File: config.mk
export PLATFORM = ihp-sg13g2
export DESIGN_NAME = edge_detect_multi
export DESIGN_NICKNAME = d
export VERILOG_FILES = /design/src/rtl/edge_detect_pkg.sv /design/src/rtl/edge_detect_chan.sv /design/src/rtl/edge_detect_multi.sv
export SDC_FILE = /design/constraint.sdc
export NUM_CORES = 1
export LEC_CHECK = 0
export BUFFER_PORTS_ARGS = -buffer_cell sg13g2_buf_4
export CELL_PAD_IN_SITES_DETAIL_PLACEMENT = 1
export CELL_PAD_IN_SITES_GLOBAL_PLACEMENT = 1
export CORE_AREA = 18 18 81 84
export DETAILED_ROUTE_END_ITERATION = 6
export DIE_AREA = 0 0 99 102
export PLACE_DENSITY_LB_ADDON = 0.25
export SLEW_MARGIN = 25
export SYNTH_ARGS = -nofsm -noshare
export SYNTH_HDL_FRONTEND = slang
export SYNTH_SLANG_ARGS = --single-unit
File: constraint.sdc
create_clock -name clk -period 0.85 [get_ports clk]
set_input_delay 0.085 -clock clk [delete_from_list [all_inputs] [get_ports clk]]
set_output_delay 0.085 -clock clk [all_outputs]
set_load 0.02 [all_outputs]
File: src/rtl/edge_detect_pkg.sv
// edge_detect_pkg: shared types and helpers for the multi-channel edge detector.
// Debounce support is selected with EDGE_DEBOUNCE_EN.
package edge_detect_pkg;
  typedef enum logic [1:0] {EDGE_OFF, EDGE_RISE, EDGE_FALL, EDGE_BOTH} edge_mode_t;
  localparam int MAX_CH = 32;
`ifdef EDGE_DEBOUNCE_EN
  localparam bit DEBOUNCE_EN = 1'b1;
`else
  localparam bit DEBOUNCE_EN = 1'b0;
`endif
  // Cycles after reset release before the delay reg matches the filtered level.
  function automatic int arm_cycles(int sync_stages, int db_cycles);
    return sync_stages + 1 + (DEBOUNCE_EN ? db_cycles : 0);
  endfunction
endpackage

File: src/rtl/edge_detect_chan.sv
// edge_detect_chan: one channel of synchroniser, optional debounce (EDGE_DEBOUNCE_EN),
// delay register and mode-qualified edge decode.
module edge_detect_chan
  import edge_detect_pkg::*;
#(
  parameter int SYNC_STAGES = 2
`ifdef EDGE_DEBOUNCE_EN
  , parameter int DB_CYCLES = 16
`endif
) (
  input  logic       clk,
  input  logic       reset_n,
  input  logic       level,
  input  edge_mode_t mode,
  input  logic       armed,
  output logic       tick_next
);
  logic [SYNC_STAGES-1:0] sync_q, sync_d;
  logic dly_q, dly_d, synced, filt;
  assign synced = sync_q[SYNC_STAGES-1];
`ifdef EDGE_DEBOUNCE_EN
  localparam int CW = $clog2(DB_CYCLES + 1);
  logic [CW-1:0] cnt_q, cnt_d;
  logic filt_q, filt_d, hit;
  // The filtered level moves on the cycle the mismatch count reaches DB_CYCLES.
  always_comb begin
    hit = cnt_q == CW'(DB_CYCLES - 1);
    cnt_d = (synced == filt_q || hit) ? '0 : cnt_q + 1'b1;
    filt_d = (synced != filt_q && hit) ? synced : filt_q;
  end
  always_ff @(posedge clk or negedge reset_n)
    if (!reset_n) begin
      cnt_q <= '0;
      filt_q <= 1'b0;
    end else begin
      cnt_q <= cnt_d;
      filt_q <= filt_d;
    end
  assign filt = filt_q;
`else
  assign filt = synced;
`endif
  always_comb begin
    sync_d = {sync_q[SYNC_STAGES-2:0], level};
    dly_d = filt;
    tick_next = armed & (((mode == EDGE_RISE || mode == EDGE_BOTH) & filt & ~dly_q) |
                         ((mode == EDGE_FALL || mode == EDGE_BOTH) & ~filt & dly_q));
  end
  always_ff @(posedge clk or negedge reset_n)
    if (!reset_n) begin
      sync_q <= '0;
      dly_q <= 1'b0;
    end else begin
      sync_q <= sync_d;
      dly_q <= dly_d;
    end
endmodule

File: src/rtl/edge_detect_multi.sv
// edge_detect_multi: N_CH edge detectors with arming window, tick/pending registers and irq.
// Define EDGE_DEBOUNCE_EN to add a DB_CYCLES stability filter per channel.
module edge_detect_multi
  import edge_detect_pkg::*;
#(
  parameter int N_CH        = 4,
  parameter int SYNC_STAGES = 2,
  parameter int DB_CYCLES   = 16
) (
  input  logic              clk,
  input  logic              reset_n,
  input  logic [N_CH-1:0]   level,
  input  logic [2*N_CH-1:0] mode,
  input  logic [N_CH-1:0]   clr,
  output logic [N_CH-1:0]   tick,
  output logic [N_CH-1:0]   pending,
  output logic              irq
);
  localparam int ARM = arm_cycles(SYNC_STAGES, DB_CYCLES);
  localparam int AW = $clog2(ARM + 1);
  logic [AW-1:0] arm_q, arm_d;
  logic [N_CH-1:0] tick_q, tick_d, pending_q, pending_d;
  logic armed;
  for (genvar i = 0; i < N_CH; i++) begin : g_ch
    edge_detect_chan #(
      .SYNC_STAGES(SYNC_STAGES)
`ifdef EDGE_DEBOUNCE_EN
      , .DB_CYCLES(DB_CYCLES)
`endif
    ) u_chan (
      .clk      (clk),
      .reset_n  (reset_n),
      .level    (level[i]),
      .mode     (edge_mode_t'(mode[2*i +: 2])),
      .armed    (armed),
      .tick_next(tick_d[i])
    );
  end
  // Set wins over a same-cycle clear so no edge is ever lost.
  always_comb begin
    armed = arm_q == AW'(ARM);
    arm_d = armed ? arm_q : arm_q + 1'b1;
    pending_d = (pending_q & ~clr) | tick_d;
  end
  always_ff @(posedge clk or negedge reset_n)
    if (!reset_n) begin
      arm_q <= '0;
      tick_q <= '0;
      pending_q <= '0;
    end else begin
      arm_q <= arm_d;
      tick_q <= tick_d;
      pending_q <= pending_d;
    end
  assign tick = tick_q;
  assign pending = pending_q;
  assign irq = |pending_q;
endmodule

==> results of run 1 <==
==> layer usage <==
layer | part of all wire (%) | GRT usage (%)
Metal5 | 0 | 0
Metal4 | 0.33 | 0
Metal3 | 43 | 5.05
Metal2 | 57 | 8.79
==> state kept, by name, summed over array words and instances, names as in the netlist <==
name / cells
arm_q: 2
g_ch.u_chan.dly_q: 4
g_ch.u_chan.sync_q: 8
pending: 4
tick: 4
==> final cells by class <==
| class | count | share of cell area, % |
|---|---|---|
| Timing Repair Buffer | 32 | 24.6 |
| Clock buffer | 5 | 2.42 |
| Multi-Input combinational cell | 24 | 14.7 |
| Sequential cell | 22 | 57.7 |
| Clock inverter | 2 | 0.581 |
==> path summary, 6_finish.rpt <==
| kind | start | to | slack (ns) |
|---|---|---|---|
| worst min-delay path | mode[5] | tick[2]$_DFF_PN0_ | 0.08 |
| worst max-delay path | pending[2]$_DFF_PN0_ | irq | 0.07 |
| worst min register to register | g_ch[0].u_chan.sync_q[0]$_DFF_PN0_ | g_ch[0].u_chan.sync_q[1]$_DFF_PN0_ | 0.20 |
| min in group asynchronous | reset_n | g_ch[0].u_chan.sync_q[1]$_DFF_PN0_ | 0.10 |
| worst max register to register | arm_q[1]$_DFFE_PN0N_ | pending[1]$_DFF_PN0_ | 0.24 |
| max in group asynchronous | reset_n | tick[1]$_DFF_PN0_ | 0.56 |
==> cells in the final DEF, fill, tap and decap left out, drive strengths merged <==
cell,Yosys,routed
nand2b,9,9
inv,0,2
or2,1,1
nand2,1,1
dfrbpq,22,22
or4,1,1
buf,0,33
a21oi,4,4
dlygate4sd3,0,4
nand3b,8,8
==> report_power, final <==
part	total [W]	switching, W	internal [W]
clock	0.000325	0.000201	0.000124
sequential	0.00144	0.0000187	0.00142
combinational	0.000171	0.0000629	0.000108
==> worst register-to-register path, delay by kind of cell (launching register included) <==
family | cells | stage delay, ns
flip-flops | 1 | 0.21
AND/OR/NAND/NOR | 2 | 0.20
AO/OA/AOI/OAI | 1 | 0.09
==> timing repair <==
action                                  CTS  global route
endpoints found under the hold margin     4             0
gates resized for setup                   0             1
setup buffers                             0             0
hold buffers                              4             0
endpoints found under the setup margin    0             1
==> cell families after synthesis <==
| logic type | count (synthesis) |
|---|---|
| and+or+nand+nor | 20 |
| DFF | 22 |
| AOI/OAI and AO/OA | 4 |
==> metrics by stage <==
stage          setup slack, ns  power [W]  util, %  hold WS, ns
2_1_floorplan            0.278    0.00151        -        0.117
3_3_place_gp             0.264    0.00162     43.6        0.177
3_5_place_dp             0.246    0.00162     43.6        0.177
4_1_cts                 0.0470    0.00195     46.7       0.0726
5_1_grt                0.00117    0.00201     46.7       0.0551
6_report                0.0706    0.00194     46.7       0.0784
==> flow_summary.yaml, run 1 <==
timing:
  slew_violations: 0
  hold_violations: 0
  final_min_period_over_clock_period_pct: 91.7
  max_slew.worst_pin.slew_ns: 0.114
  rsz0062_at_grt: "false"
  fmax_mhz: 1280
  setup_tns_ns: 0
  worst_skew_ns: 0.00247
  drv_fanout: 0
  setup_viol_count_final: 0
  max-slew-margin-rel_pct: 95.5
  finalWorstPathRequiredPeriod_ns: 0.779
floorplanning:
  boundaryPins: 27
  rows: 17
  coreArea_um2: 4010
  die-area_um2: 10100
  floorplan.tapcells: 0
  die_width_um: 99
  die_height_um: 102
  starting_density_of_the_core_pct: 33.8
placement:
  portBuffers: 26
  placed_cell_area_um2: 1750
  gp_weighted_congestion: 0.472
  detailed_place_hpwl_um: 1660
  post-place-cells: 74
cts:
  tritoncts.num_buffers: 5
  clkSlewWorstSetupHoldPaths_ns: 0.06
  cts_tree: "built"
  cts_root_buf: "buf_2"
  cts.htree.levels: 2
  clock_sinks: 22
  insertion_delay_ns: 0.19
  cts.path.max_buffers: 2
critical_path:
  timing.critical_path.required_ns: 0.76
  cp_top_family: "simple AND/OR/NAND/NOR gates"
  timing.critical_path.buf_inv: 1
  r2r.worst_path.cells: 3
  timing.critical_path.to_type: "output port"
  timing.setup.critical_path_class: "register to output port"
  critical_path_cell_count: 2
  standard_cell_with_the_maximum_stage_delay_on_the_critical_path: "or4_1"
  cp_cell_sequence: "or4_1 -> buf_4"
  path_max_fanout: 3
  critical_path_arrival_ns: 0.69
  timing.critical_path.slowest_cell_delay_ns: 0.21
  critical_path_startpoint_category: "register"
yosys:
  yosys_most_used_dff: "dfrbpq_1"
  ys_ff_latch: 22
  synth.area.top_cells: "dfrbpq_1 (80%), nand3b_1 (7.5%), nand2b_1 (6.0%)"
  synthMostInstantiatedCell: "dfrbpq_1"
  compound_cell_area_share_of_the_yosys_netlist_pct: 4.29
  ys_seq_area_share_pct: 79.6
  distinct_cell_type_count_of_the_synthesized_netlist: 7
  synth_top_cell_area_share_pct: 79.6
  netlist_instances: 46
  syn-num-nets: 64
  yosys-mux-area-fraction_pct: 0
  synth-simple-area-share_pct: 16.1
  yosysWarningCount: 1
  synth_largest_area_cell: "dfrbpq_1"
  synth_comb_area_leader: "simple AND/OR/NAND/NOR gates"
  syn_avg_cell_area_um2: 29.4
  synthesis.area_um2: 1350
  ranking_of_synthesized_cells_by_instance_count: "dfrbpq_1 (22), nand2b_1 (9), nand3b_1 (8)"
  synthXorXnorAreaFrac_pct: 0
layout:
  nFillCells: 252
  nets: 103
  instances_no_fill: 85
  post-route-cell-area_um2: 1870
  sequential_cell_area_um2: 1080
  area_delta_synth_final_pct: 38.3
  layout-drive-gt1-share_pct: 45.9
  n_antenna_cell: 0
  multi_input_area_um2: 276
global_route:
  number_of_antenna_violations_at_the_first_check_in_global_routing: 0
  pin_count_of_the_biggest_net_entering_global_routing: 9
  gr_usage_total_pct: 3.37
  first_global_vias: 512
  grt_first_pass_wirelength_um: 3440
  grt-ovfl-total: 0
routing:
  dr_wl_metal4_um: 7
  routedWlPerCell_um: 24.6
  route.detailed.vias_per_inst: 5.12
  drtAntennaViolNets: 0
  metal3_wire_length_um: 902
  detail_route.iter0.violations: 9
  vias: 435
  drt_pre_antenna_iters: 2
  drc: 0
  drt-total-wl_um: 2090
  drt-metal2-wl_um: 1180
hold_path:
  hold_path_class: "input pin to register"
  whs_path_depth: 3
power_and_ir_drop:
  power.density_cell_area_nw_per_um2: 1030
  power.ir.vdd_worst_mv: 5.50
  leakagePower_nw: 143
flow_run:
  drv_cap: 0
run_status:
  outcome: "completed"
Note: power is estimated with default switching activity, not from simulation.
==> run 2: changes to the inputs <==
--- a/config.mk
+++ b/config.mk
@@ -15,4 +15,5 @@
 export SLEW_MARGIN = 25
 export SYNTH_ARGS = -nofsm -noshare
 export SYNTH_HDL_FRONTEND = slang
+export SYNTH_HIERARCHICAL = 1
 export SYNTH_SLANG_ARGS = --single-unit
==> flow_summary.yaml, run 2 <==
cts:
  cts.htree.levels: 2
  cts.path.max_buffers: 2
  number_of_buffers_inserted_by_post_cts_setup_repair: 0
  tritoncts.num_buffers: 5
  insertion_delay_ns: 0.18
  cts_tree: "built"
  cts_root_buf: "buf_2"
  postCtsHoldBufs: 4
  clock_sinks: 22
  clkSlewWorstSetupHoldPaths_ns: 0.06
  cts.repair.resized: 0
yosys:
  ys_ff_latch: 22
  synthesis.area_um2: 1350
  synth_top_cell_area_share_pct: 79.7
  distinct_cell_type_count_of_the_synthesized_netlist: 9
  synth.area.top_cells: "dfrbpq_1 (80%), nand3b_1 (7.5%), a21o_1 (3.8%)"
  synthMostInstantiatedCell: "dfrbpq_1"
  synth_largest_area_cell: "dfrbpq_1"
  netlist_instances: 50
  ranking_of_synthesized_cells_by_instance_count: "dfrbpq_1 (22), inv_1 (8), nand3b_1 (8)"
  syn-num-nets: 68
  syn_avg_cell_area_um2: 27.0
  ys_seq_area_share_pct: 79.7
  yosysWarningCount: 7
  yosys_most_used_dff: "dfrbpq_1"
critical_path:
  timing.critical_path.required_ns: 0.76
  reg2reg_slack_ns: 0.19
  path_max_fanout: 3
  timing.critical_path.to_type: "output port"
  critical_path_arrival_ns: 0.68
  critical_path_startpoint_category: "register"
  timing.setup.critical_path_class: "register to output port"
layout:
  post-route-util_pct: 46.6
  sequential_cell_area_um2: 1080
  multi_input_area_um2: 230
  n_antenna_cell: 0
  instances_no_fill: 89
  layout.cells.most_common: "buf_4"
  nFillCells: 245
  area_delta_synth_final_pct: 38.3
  nets: 107
  largest_reg_by_ff_count: "g_ch.u_chan/sync_q"
  layout-drive-gt1-share_pct: 37.1
  commonest_cells_after_routing_fill_and_taps_aside: "buf_4 (26), dfrbpq_1 (22), inv_1 (10)"
  largest_reg_flops: 8
routing:
  route.detailed.vias_per_inst: 4.84
  routedWlPerCell_um: 23.6
  drt-total-wl_um: 2100
  vias: 431
  drc: 0
  drtAntennaViolNets: 0
  detail_route.iter0.violations: 13
  drt_pre_antenna_iters: 2
global_route:
  grt_first_pass_wirelength_um: 3230
  grt-ovfl-total: 0
  number_of_antenna_violations_at_the_first_check_in_global_routing: 0
  first_global_vias: 488
  gr_usage_total_pct: 3.15
  pin_count_of_the_biggest_net_entering_global_routing: 9
timing:
  setup_viol_count_final: 0
  hold_violations: 0
  worst_skew_ns: 0.00125
  setup_ws_ns: 0.0814
  setup_tns_ns: 0
  fmax_mhz: 1300
  rsz0062_at_grt: "false"
  slew_violations: 0
  max_slew.worst_pin.slew_ns: 0.114
  max-slew-margin-rel_pct: 95.5
  final_min_period_over_clock_period_pct: 90.4
  finalWorstPathRequiredPeriod_ns: 0.769
  drv_fanout: 0
power_and_ir_drop:
  power.ir.vdd_worst_mv: 5.07
  leakagePower_nw: 144
  power.density_cell_area_nw_per_um2: 1030
flow_run:
  drv_cap: 0
run_status:
  outcome: "completed"
placement:
  detailed_place_hpwl_um: 1730
  gp_weighted_congestion: 0.457
  post-place-cells: 78
  portBuffers: 26
  dpl_worst_slack_ns: 0.184
floorplanning:
  die-area_um2: 10100
  boundaryPins: 27
  die_width_um: 99
  floorplan.tapcells: 0
  die_height_um: 102
  starting_density_of_the_core_pct: 33.7
  coreArea_um2: 4010
  rows: 17
hold_path:
  hold_path_class: "input pin to register"
[run 2: per-layer routing]
layer   wire length (um)  GRT usage, %  vias up
Metal1                 -             -      260
Metal2              1220          8.09      171
Metal3               872          4.83        0
Metal4                 0             0        0
Metal5                 0             0        -
[run 2: worst paths after layout]
path                            cells past startpoint                            endpoint                               start
worst min register to register                      0  g_ch[3].u_chan/sync_q[1]$_DFF_PN0_  g_ch[3].u_chan/sync_q[0]$_DFF_PN0_
worst max-delay path                                2                                 irq                pending[0]$_DFF_PN0_
min in group asynchronous                           1                arm_q[1]$_DFFE_PN0N_                             reset_n
worst min-delay path                                3                   tick[0]$_DFF_PN0_                             mode[0]
max in group asynchronous                           2                pending[2]$_DFF_PN0_                             reset_n
worst max register to register                      4                pending[1]$_DFF_PN0_                arm_q[0]$_DFFE_PN0N_
[run 2: critical path: stages (launching register included)]
cell,delay (ns)
dfrbpq_1,0.21
or4_1,0.21
buf_4,0.09
[run 2: cell type report]
type	count	area share (%)
Multi-Input combinational cell	20	12.3
Timing Repair Buffer	32	24.7
Inverter	8	2.33
Clock inverter	2	0.583
Clock buffer	5	2.43
Sequential cell	22	57.7
[run 2: cells by family (layout without fill, tap and decap cells)]
family	Yosys count	after routing	synth area share, %
flops	22	22	79.7
compound gates	8	8	6.44
simple gates	12	12	10.6
buf+inv	8	47	3.22
[run 2: where the power goes]
| part | internal [W] | switching (W) |
|---|---|---|
| clock | 0.000124 | 0.000198 |
| combinational | 0.000103 | 0.0000608 |
| sequential | 0.00142 | 0.0000185 |
| total | 0.00165 | 0.000278 |
[run 2: metrics by stage]
step	hold WS, ns	area (um2)	total power (W)
6_report	0.0913	1870	0.00193
3_3_place_gp	0.177	1750	0.00161
5_1_grt	0.0804	1870	0.00201
3_5_place_dp	0.177	1750	0.00162
2_1_floorplan	0.117	1350	0.00150
4_1_cts	0.0859	1870	0.00195
